`src/rtl/proc_defs.sv`:
```
// Shared encodings for the 16-bit simple processor control path:
// opcodes, sequencing steps and ALU function codes.
package proc_defs;

  typedef enum logic [1:0] {
    T0 = 2'd0,
    T1 = 2'd1,
    T2 = 2'd2,
    T3 = 2'd3
  } state_t;

  localparam logic [2:0] OP_MV  = 3'b000;
  localparam logic [2:0] OP_MVI = 3'b001;
  localparam logic [2:0] OP_ADD = 3'b010;
  localparam logic [2:0] OP_SUB = 3'b011;
  localparam logic [2:0] OP_AND = 3'b100;
  localparam logic [2:0] OP_OR  = 3'b101;

  localparam logic [1:0] ALU_ADD = 2'b00;
  localparam logic [1:0] ALU_SUB = 2'b01;
  localparam logic [1:0] ALU_AND = 2'b10;
  localparam logic [1:0] ALU_OR  = 2'b11;

  function automatic logic is_alu_op(input logic [2:0] op);
    logic res;
    case (op)
      OP_ADD, OP_SUB, OP_AND, OP_OR: res = 1'b1;
      default:                       res = 1'b0;
    endcase
    return res;
  endfunction

  // Flipping bit 1 of the low opcode bits lands add/sub/and/or on 00/01/10/11.
  function automatic logic [1:0] alu_code(input logic [2:0] op);
    return op[1:0] ^ 2'b10;
  endfunction

endpackage

```
`src/rtl/control_unit_if.sv`:
```
// Handshake and control bundle between the sequencer and the datapath
// (bus mux, register file, A/G registers, ALU).
interface control_unit_if #(
  parameter int DIN_WIDTH = 16
) ();

  logic                 Run;
  logic [DIN_WIDTH-1:0] DIN;
  logic [7:0]           Rout;
  logic [7:0]           Rin;
  logic                 Gout;
  logic                 DINout;
  logic                 Ain;
  logic                 Gin;
  logic [1:0]           AluOp;
  logic                 Done;
  logic                 Busy;

  modport master (
    output Run, DIN,
    input  Rout, Rin, Gout, DINout, Ain, Gin, AluOp, Done, Busy
  );

  modport slave (
    input  Run, DIN,
    output Rout, Rin, Gout, DINout, Ain, Gin, AluOp, Done, Busy
  );

endinterface

```
`src/rtl/control_unit_dec3to8.sv`:
```
// 3-to-8 one-hot decoder with enable; index 0 maps to the MSB so that
// bit 7 selects R0 and bit 0 selects R7.
module dec3to8 (
  input  logic       en,
  input  logic [2:0] idx,
  output logic [7:0] onehot
);

  // Shift a single MSB marker down by the register index.
  always_comb begin
    onehot = 8'b0000_0000;
    if (en) begin
      onehot = 8'b1000_0000 >> idx;
    end else begin
      onehot = 8'b0000_0000;
    end
  end

endmodule

```
`src/rtl/control_unit.sv`:
```
// Sequencing FSM for the 16-bit simple processor: captures an instruction
// in T0 and decodes T1..T3 into bus-source selects and register enables.
module control_unit
  import proc_defs::*;
#(
  parameter int DIN_WIDTH = 16
) (
  input  logic              Clock,
  input  logic              Resetn,
  control_unit_if.slave     bus
);

  state_t     state_q, state_d;
  logic [8:0] ir_q, ir_d;

  logic [2:0] op_s, x_s, y_s;
  logic       rout_en_s, rin_en_s;
  logic [2:0] rout_idx_s;
  logic [7:0] rout_s, rin_s;
  logic       gout_s, dinout_s, ain_s, gin_s, done_s;
  logic [1:0] aluop_s;
  logic       unused_din_s;

  assign op_s = ir_q[8:6];
  assign x_s  = ir_q[5:3];
  assign y_s  = ir_q[2:0];

  // Only the low nine bits of DIN carry an instruction.
  assign unused_din_s = ^bus.DIN[DIN_WIDTH-1:9];

  // Next-state and instruction capture; Run is only looked at in T0.
  always_comb begin
    state_d = state_q;
    ir_d    = ir_q;
    case (state_q)
      T0: begin
        if (bus.Run) begin
          ir_d    = bus.DIN[8:0];
          state_d = T1;
        end else begin
          state_d = T0;
        end
      end
      T1: begin
        if (is_alu_op(op_s)) begin
          state_d = T2;
        end else begin
          state_d = T0;
        end
      end
      T2:      state_d = T3;
      T3:      state_d = T0;
      default: state_d = T0;
    endcase
  end

  // State and IR registers.
  always_ff @(posedge Clock or negedge Resetn) begin
    if (!Resetn) begin
      state_q <= T0;
      ir_q    <= 9'd0;
    end else begin
      state_q <= state_d;
      ir_q    <= ir_d;
    end
  end

  // Moore output decode; at most one bus source is ever selected per step.
  always_comb begin
    rout_en_s  = 1'b0;
    rout_idx_s = 3'd0;
    rin_en_s   = 1'b0;
    gout_s     = 1'b0;
    dinout_s   = 1'b0;
    ain_s      = 1'b0;
    gin_s      = 1'b0;
    aluop_s    = ALU_ADD;
    done_s     = 1'b0;
    case (state_q)
      T0: begin
        done_s = 1'b0;
      end
      T1: begin
        case (op_s)
          OP_MV: begin
            rout_en_s  = 1'b1;
            rout_idx_s = y_s;
            rin_en_s   = 1'b1;
            done_s     = 1'b1;
          end
          OP_MVI: begin
            dinout_s = 1'b1;
            rin_en_s = 1'b1;
            done_s   = 1'b1;
          end
          OP_ADD, OP_SUB, OP_AND, OP_OR: begin
            rout_en_s  = 1'b1;
            rout_idx_s = x_s;
            ain_s      = 1'b1;
          end
          default: begin
            done_s = 1'b1;
          end
        endcase
      end
      T2: begin
        rout_en_s  = 1'b1;
        rout_idx_s = y_s;
        gin_s      = 1'b1;
        aluop_s    = alu_code(op_s);
      end
      T3: begin
        gout_s   = 1'b1;
        rin_en_s = 1'b1;
        done_s   = 1'b1;
      end
      default: begin
        done_s = 1'b0;
      end
    endcase
  end

  dec3to8 u_rout_dec (
    .en     (rout_en_s),
    .idx    (rout_idx_s),
    .onehot (rout_s)
  );

  dec3to8 u_rin_dec (
    .en     (rin_en_s),
    .idx    (x_s),
    .onehot (rin_s)
  );

  assign bus.Rout   = rout_s;
  assign bus.Rin    = rin_s;
  assign bus.Gout   = gout_s;
  assign bus.DINout = dinout_s;
  assign bus.Ain    = ain_s;
  assign bus.Gin    = gin_s;
  assign bus.AluOp  = aluop_s;
  assign bus.Done   = done_s;
  assign bus.Busy   = (state_q != T0);

endmodule

```
`src/flat_wrapper.sv`:
```
// flat-port wrapper written by rule: the top's interface ports become plain ports
module control_unit_flat import proc_defs::*;
#(
  parameter int DIN_WIDTH = 16
)
  (Clock, Resetn, bus_Run, bus_DIN, bus_Rout, bus_Rin, bus_Gout, bus_DINout, bus_Ain, bus_Gin, bus_AluOp, bus_Done, bus_Busy);
  control_unit_if #(.DIN_WIDTH(DIN_WIDTH)) bus_i ();
  input  logic Clock;
  input  logic Resetn;
  input wire logic [$bits(bus_i.Run)-1:0] bus_Run;
  input wire logic [$bits(bus_i.DIN)-1:0] bus_DIN;
  output wire logic [$bits(bus_i.Rout)-1:0] bus_Rout;
  output wire logic [$bits(bus_i.Rin)-1:0] bus_Rin;
  output wire logic [$bits(bus_i.Gout)-1:0] bus_Gout;
  output wire logic [$bits(bus_i.DINout)-1:0] bus_DINout;
  output wire logic [$bits(bus_i.Ain)-1:0] bus_Ain;
  output wire logic [$bits(bus_i.Gin)-1:0] bus_Gin;
  output wire logic [$bits(bus_i.AluOp)-1:0] bus_AluOp;
  output wire logic [$bits(bus_i.Done)-1:0] bus_Done;
  output wire logic [$bits(bus_i.Busy)-1:0] bus_Busy;
  assign bus_i.Run = bus_Run;
  assign bus_i.DIN = bus_DIN;
  assign bus_Rout = bus_i.Rout;
  assign bus_Rin = bus_i.Rin;
  assign bus_Gout = bus_i.Gout;
  assign bus_DINout = bus_i.DINout;
  assign bus_Ain = bus_i.Ain;
  assign bus_Gin = bus_i.Gin;
  assign bus_AluOp = bus_i.AluOp;
  assign bus_Done = bus_i.Done;
  assign bus_Busy = bus_i.Busy;
  control_unit #(.DIN_WIDTH(DIN_WIDTH)) u_core (.Clock(Clock), .Resetn(Resetn), .bus(bus_i));
endmodule
```
`config.mk`:
```
export PLATFORM = asap7
export DESIGN_NAME = control_unit_flat
export DESIGN_NICKNAME = d
export VERILOG_FILES = /design/src/rtl/proc_defs.sv /design/src/rtl/control_unit_if.sv /design/src/rtl/control_unit_dec3to8.sv /design/src/rtl/control_unit.sv /design/src/flat_wrapper.sv
export SDC_FILE = /design/constraint.sdc
export NUM_CORES = 1
export LEC_CHECK = 0
export ABC_CLOCK_PERIOD_IN_PS = 340
export BUFFER_PORTS_ARGS = -buffer_cell BUFx2_ASAP7_75t_R
export CAP_MARGIN = 20
export CORE_MARGIN = 1.2
export CORE_UTILIZATION = 49
export CORNER = TC
export CTS_BUF_LIST = BUFx4_ASAP7_75t_R BUFx8_ASAP7_75t_R
export DETAILED_ROUTE_END_ITERATION = 6
export PLACE_DENSITY = 0.93
export REMOVE_ABC_BUFFERS = 1
export SLEW_MARGIN = 10
export SYNTH_ARGS = -nofsm -noshare
export SYNTH_HDL_FRONTEND = slang
export SYNTH_SLANG_ARGS = --single-unit
export TNS_END_PERCENT = 50
```
`constraint.sdc`:
```
# times in ps, capacitances in fF
create_clock -name Clock -period 340 [get_ports Clock]
set_clock_uncertainty 20 [all_clocks]
set_input_delay 68 -clock Clock [delete_from_list [all_inputs] [get_ports Clock]]
set_output_delay 68 -clock Clock [all_outputs]
set_load 2 [all_outputs]
```
==> results of run 1 <==
cells in the final DEF, fill, tap and decap left out:
cell	count
AND2x2	3
AND2x4	1
AND3x1	12
AND3x2	8
AND4x1	1
AND4x2	3
AND5x1	3
AO21x1	11
BUFx2	22
BUFx3	17
BUFx4	4
BUFx6f	7
DFFASRHQNx1	11
INVx1	10
INVx2	1
NAND2x1	1
NAND2x2	1
NOR2x1	13
NOR3x1	3
OA211x2	1
OA21x2	1
OR2x2	3
OR3x2	3
OR4x1	1
TIEHIx1	11
XOR2x1	1
Yosys cell counts (all sizes together):
master / n / area share (%)
NAND2: 2 / 1.4
DFFASRHQN: 11 / 35
NOR3: 3 / 4.0
XOR2: 1 / 1.4
OA21: 1 / 0.85
INV: 11 / 4.1
AND4: 4 / 3.7
OR3: 3 / 2.5
BUF: 6 / 3.9
TIEHI: 1 / 0.36
OA211: 1 / 0.97
OR2: 3 / 2.2
AO21: 11 / 8.0
OR4: 1 / 0.85
AND5: 3 / 2.9
NOR2: 13 / 9.4
AND3: 20 / 15
AND2: 4 / 3.4
where the power goes:
part	leakage, uW	internal [uW]	switching [uW]	total, uW
clock	0.000477	21.0	12.3	33.3
sequential	0.00188	64.7	20.5	85.2
combinational	0.0135	129	122	251
total	0.0159	214	155	370
cell type report:
cell class | count | area share (%)
Tie cell | 11 | 2.73
Tap cell | 34 | 5.63
Multi-Input combinational cell | 70 | 39.5
Inverter | 11 | 2.81
Timing Repair Buffer | 46 | 23.3
Sequential cell | 11 | 23.7
Clock buffer | 4 | 2.32
path summary, 6_finish.rpt:
| path | startpoint | slack (ps) | depth (start not counted) | endpoint |
|---|---|---|---|---|
| max in group asynchronous | Resetn | 271 | 2 | u_core.ir_q[3] |
| worst min register to register | u_core.ir_q[0] | 57 | 2 | u_core.ir_q[0] |
| min in group Clock | bus_DIN[6] | 20 | 2 | u_core.ir_q[6] |
| worst min-delay path | Resetn | 14 | 2 | u_core.ir_q[8] |
| worst max-delay path | u_core.ir_q[8] | -24 | 5 | bus_Rout[0] |
| worst max register to register | u_core.state_q[0] | 103 | 5 | u_core.ir_q[0] |
worst max-delay path, stage by stage (launching register included):
cell and delay (ps):
DFFASRHQNx1 75, XOR2x1 37, AND4x2 44, OR3x2 23, AND3x2 30, BUFx6f 17
flip-flops by register name (all words and copies together) (netlist names):
register        count
u_core.ir_q         9
u_core.state_q      2
cells by family after synthesis:
group	share of synthesized area, %
flops	34.5
compound gates	9.78
xor+xnor	1.45
simple gates	45.9
buf+inv	7.97
other cells	0.362
stage by stage:
stage | total power (uW) | hold slack (ps) | setup WS [ps]
floorplan | 249 | 26.8 | 23.4
global placement | 305 | 50.9 | 19.7
detailed placement | 309 | 51.5 | 17.9
CTS | 363 | 14.8 | -21.5
global route | 385 | 14.9 | -31.4
finish | 370 | 14.2 | -23.7
repair_timing:
item / 4_1_cts / 5_1_grt
setup buffers: 4 / 0
gates resized for setup: 17 / 5
endpoints found under the hold margin: 7 / 0
setup endpoints to repair: 16 / 16
pin swaps: 10 / 4
hold buffers: 1 / 0
metal layers:
metal	GRT usage, %	vias up
M3	13.2	69
M1	-	432
M7	0	-
M5	2.89	0
M4	2.57	24
M6	0	0
M2	11.1	543
==> results.md, run 1 <==
- Leakage: 0.0159 uW
- Crit path capture type: output port
- Initial Util: 53.5%
- Detail Route Antenna Nets: 0
- Final setup violation count: 16
- Area of the die: 54.2 um^2
- Register area: 4.17 um^2
- Via density: 5.71
- Clock root cell: BUFx4
- Clock-pin transition on the worst setup and hold timing paths: between 15 and 20 ps
- Critical Path AT: 276 ps
- Status: finished with violations
- Slew HR: 81.4%
- Area of the multi-input gates: 6.95 um^2
- Buffers added on ports: 35
- Avg Inst Size Synth: 0.122 um^2
- Core region area: approximately 23 um^2
- Setup crit start kind: register
- DP Wirelength: ~210 um
- # diodes: 0
- Worst-Margin Slew: a little under 60 ps
- Final min period: 364 ps
- Failing checks: negative setup slack
- I/O pin cnt: 43
- Synth-to-layout area growth: 45.9%
- Post-DR wirelength/cell: 1.40 um
- Largest net degree at the start of global routing: 20
- PwrDens: 21000 nW/um^2
- # rows: 17
- Post-route setup slack: -23.7 ps
- Synth warn: 1
- Die W: 7.36 um
- WP data required: about 250 ps
- Synthesis-stage register bit count: 11
- Core Util, Final: 78.1%
- Clock Latency Late Sink: 47 ps
- Highest Signal Layer: M5
- CTS max path bufs: 2
- M3 wire length: 137 um
- Library cells used by synthesis: 23
- Worst hold path class: in2async
- Final nets: 173
- Drt total wl: 261 um
- GRT Total Usage: 6.13%
- Vias in the first global route: just over 1000
- GP Congestion: 0.453
- Register area share after synthesis: 34.5%
- Initial DRC Count: 37
- # fillers: roughly 110
- Router iterations before antenna repair: 2
- CP Max Fanout: 4
- Max_cap viols: 0
- Wl on M2: 81 um
- Synthesized instance count: 99
- RSZ-0062 raised after global routing: yes
- Placed cell count: 178
- F_max: 2.75 GHz
- Setup CP Type: reg2out
- Design area: 17.6 um^2
- Gr ovfl total: 0
- Ratio of final minimum period to clock period: 107%
- Wire length on M4: 26 um
- Maximum VDD drop: approximately 7.8 mV
- Post-route insts no fill: 187
- Final setup TNS: -261 ps
- Final hold violation count: 0
- Share of cells above drive strength 1: 49.0%
- Die height: about 7.4 um
- Slew Viols, Final: 0
- CTS tree: built
- DR DRC count: 0
- Clock sink count: 11
- First-pass GRT wire length: 418 um
- Via count: 1068
- H-tree levels: 1
- CTS Buf Count: 3
- Netlist Area Pre-Place: 12.1 um^2
- Area post-placement: 16.1 um^2
No activity file was read; power rests on OpenSTA's default activity.
==> inputs of run 2 (changes only) <==
Settings changed: CORE_UTILIZATION 49 to 45, PLACE_DENSITY 0.93 to 0.88.
==> run 2 against run 1 <==
Non-clock buffer count fell by 1; largest cell class unchanged; the flow still finishes with violations (negative setup slack); die area rose by 6.0%; power shrank 0.17%; worst hold slack lost 13 ps.
==> results.md, run 2 (synthesized netlist as in run 1, its figures left out) <==
- Status: finished with violations (unchanged)
- Failing checks: negative setup slack (unchanged)
- Gr ovfl total: 0 (unchanged)
- Largest net degree at the start of global routing: 20 (unchanged)
- Vias in the first global route: 1049 (was 1037)
- Buffers added on ports: 35 (unchanged)
- Die height: 7.58 um (was 7.36 um)
- Crit-path max cell delay: 76 ps (was 75 ps)
- Leakage: 0.0158 uW (was 0.0159 uW)
- Cell Chain, Critical Path: BUFx3, OR2x2, OA211x2, OA21x2, AND4x1, BUFx3 (was XOR2x1, AND4x2, OR3x2, AND3x2, BUFx6f)
- CP Max Fanout: 4 (unchanged)
- Share of cells above drive strength 1: 48.7% (was 49.0%)
- Slowest cell on the critical path: DFFASRHQNx1 (unchanged)
- R2R cell count: 5 (unchanged)
- First-pass GRT wire length: 448 um (was 418 um)
- Critical path depth in cells: 6 (was 5)
- # fillers: 130 (was 112)
- Clock-pin transition on the worst setup and hold timing paths: 15 ps (about the same)
- Core region area: 24.9 um^2 (was 22.6 um^2)
- Via count: 1049 (was 1068)
- Max_cap viols: 0 (unchanged)
- Synth-to-layout area growth: 45.8% (was 45.9%)
- WP data required: 252 ps (about the same)
- Worst r2r dst: u_core.ir_q[1] (was u_core.ir_q[0])
- Ratio of final minimum period to clock period: 106% (was 107%)
- GRT Total Usage: 5.90% (was 6.13%)
- Delay-heaviest family, CP: flip-flops (was simple AND/OR/NAND/NOR gates)
- Initial Util: 48.4% (was 53.5%)
- Reg2reg start: u_core.state_q[0] (unchanged)
- Clock Latency Late Sink: 47 ps (about the same)
- H-tree levels: 1 (unchanged)
- Setup CP Type: reg2out (unchanged)
- Final nets: 172 (was 173)
- F_max: 2.77 GHz (was 2.75 GHz)
- RSZ-0062 raised after global routing: yes (unchanged)
- Top reg by flops: u_core.ir_q (unchanged)
- Post-DR wirelength/cell: 1.37 um (was 1.40 um)
- R2R Setup Slk: 103 ps (about the same)
- Initial DRC Count: 23 (was 37)
- Router iterations before antenna repair: 2 (unchanged)
- CTS tree: built (unchanged)
- Slew HR: 81.3% (was 81.4%)
- Final min period: 361 ps (was 364 ps)
- Slew Viols, Final: 0 (unchanged)
- CTS max path bufs: 2 (unchanged)
- Clock root cell: BUFx4 (unchanged)
- Crit path capture type: output port (unchanged)
- PwrDens: 21000 nW/um^2 (about the same)
- Power Total: 369 uW (was 370 uW)
- Maximum VDD drop: 8.17 mV (was 7.79 mV)
- DP Wirelength: 204 um (was 213 um)
- Final hold violation count: 0 (unchanged)
- # rows: 18 (was 17)
- Detail Route Antenna Nets: 0 (unchanged)
- CTS Buf Count: 3 (unchanged)
- Die W: 7.58 um (was 7.36 um)
- DR DRC count: 0 (unchanged)
- Most used cell along the critical path: BUFx3
- Most common cell after layout, fill and taps aside: BUFx2 (unchanged)
- Regs by FF count: u_core.ir_q (9), u_core.state_q (2) (unchanged)
- Critical Path AT: 273 ps (was 276 ps)
- # diodes: 0 (unchanged)
- Largest register FFs: 9 (unchanged)
- Via density: 5.58 (was 5.71)
- Clock sink count: 11 (unchanged)
- Worst-Margin Slew: 59.7 ps (was 59.5 ps)
- Post-route setup slack: -20.7 ps (was -23.7 ps)
- Drt total wl: 258 um (was 261 um)
- Worst hold path class: in2async (unchanged)
- Final setup violation count: 16 (unchanged)
- Setup crit start kind: register (unchanged)
- Area of the die: 57.4 um^2 (was 54.2 um^2)
- Commonest cells after routing, fill and taps aside: BUFx2, BUFx3, NOR2x1, AND3x1 (unchanged)
- Crit path buf inv count: 2 (was 1)
- GP Congestion: 0.453 (about the same)
- I/O pin cnt: 43 (unchanged)
- Hold WS: 0.863 ps (was 14.2 ps)
[run 2: changes by cell type in the layout (fill, tap and decap cells not counted), sizes merged]
cell | before | now
BUF | 50 | 49
[run 2: area by class of cell]
class | instances | area [um^2] | share of cell area [%]
Clock buffer | 4 | 0.408 | 2.32
Inverter | 11 | 0.496 | 2.82
Multi-Input combinational cell | 70 | 6.95 | 39.5
Sequential cell | 11 | 4.17 | 23.7
Tap cell | 36 | 1.05 | 5.97
Tie cell | 11 | 0.481 | 2.73
Timing Repair Buffer | 45 | 4.04 | 22.9
[run 2: worst max path at each step]
stage | from | end | slack, ps
6_report | u_core.ir_q[7] | bus_Rout[7] | -21
5_1_grt | u_core.ir_q[8] | bus_Rout[1] | -29
4_1_cts | u_core.ir_q[8] | bus_Rout[5] | -24
3_5_place_dp | u_core.ir_q[7] | bus_Rout[2] | 17
3_3_place_gp | u_core.ir_q[7] | bus_Rout[6] | 19
2_1_floorplan | u_core.state_q[0] | bus_Rout[0] | 23
[run 2: report_power, final]
part           switching, uW  internal, uW
clock                   12.2          21.0
combinational            124           129
sequential              18.4          64.7
[run 2: per-layer routing]
metal  share of wire (%)  track usage [%]  wire length [um]  up-vias
M4                   9.7             1.92                25       24
M6                     0                0                 0        0
M2                    32             11.1                82      518
M5                   7.0             2.84                18        0
M1                     -                -                 -      430
M7                     0                0                 0        -
M3                    51             12.8               131       77
[run 2: what timing repair did]
item / CTS / global route
setup buffers: 4 / 1
gates resized for setup: 17 / 5
pin swaps: 12 / 5
endpoints found under the hold margin: 0 / 0
hold buffers: 0 / 0
endpoints found under the setup margin: 16 / 16
[run 2: per-stage QoR]
step | setup WS (ps) | util (%) | cells | area, um^2 | setup TNS (ps)
after floorplan | 23.4 | - | 103 | 12.0 | 0
after global placement | 19.3 | 64.5 | 179 | 16.1 | 0
after detailed placement | 17.4 | 64.5 | 179 | 16.1 | 0
after CTS | -24.2 | 69.1 | 187 | 17.2 | -247
after global routing | -29.2 | 70.6 | 188 | 17.6 | -348
final | -20.7 | 70.6 | 188 | 17.6 | -217
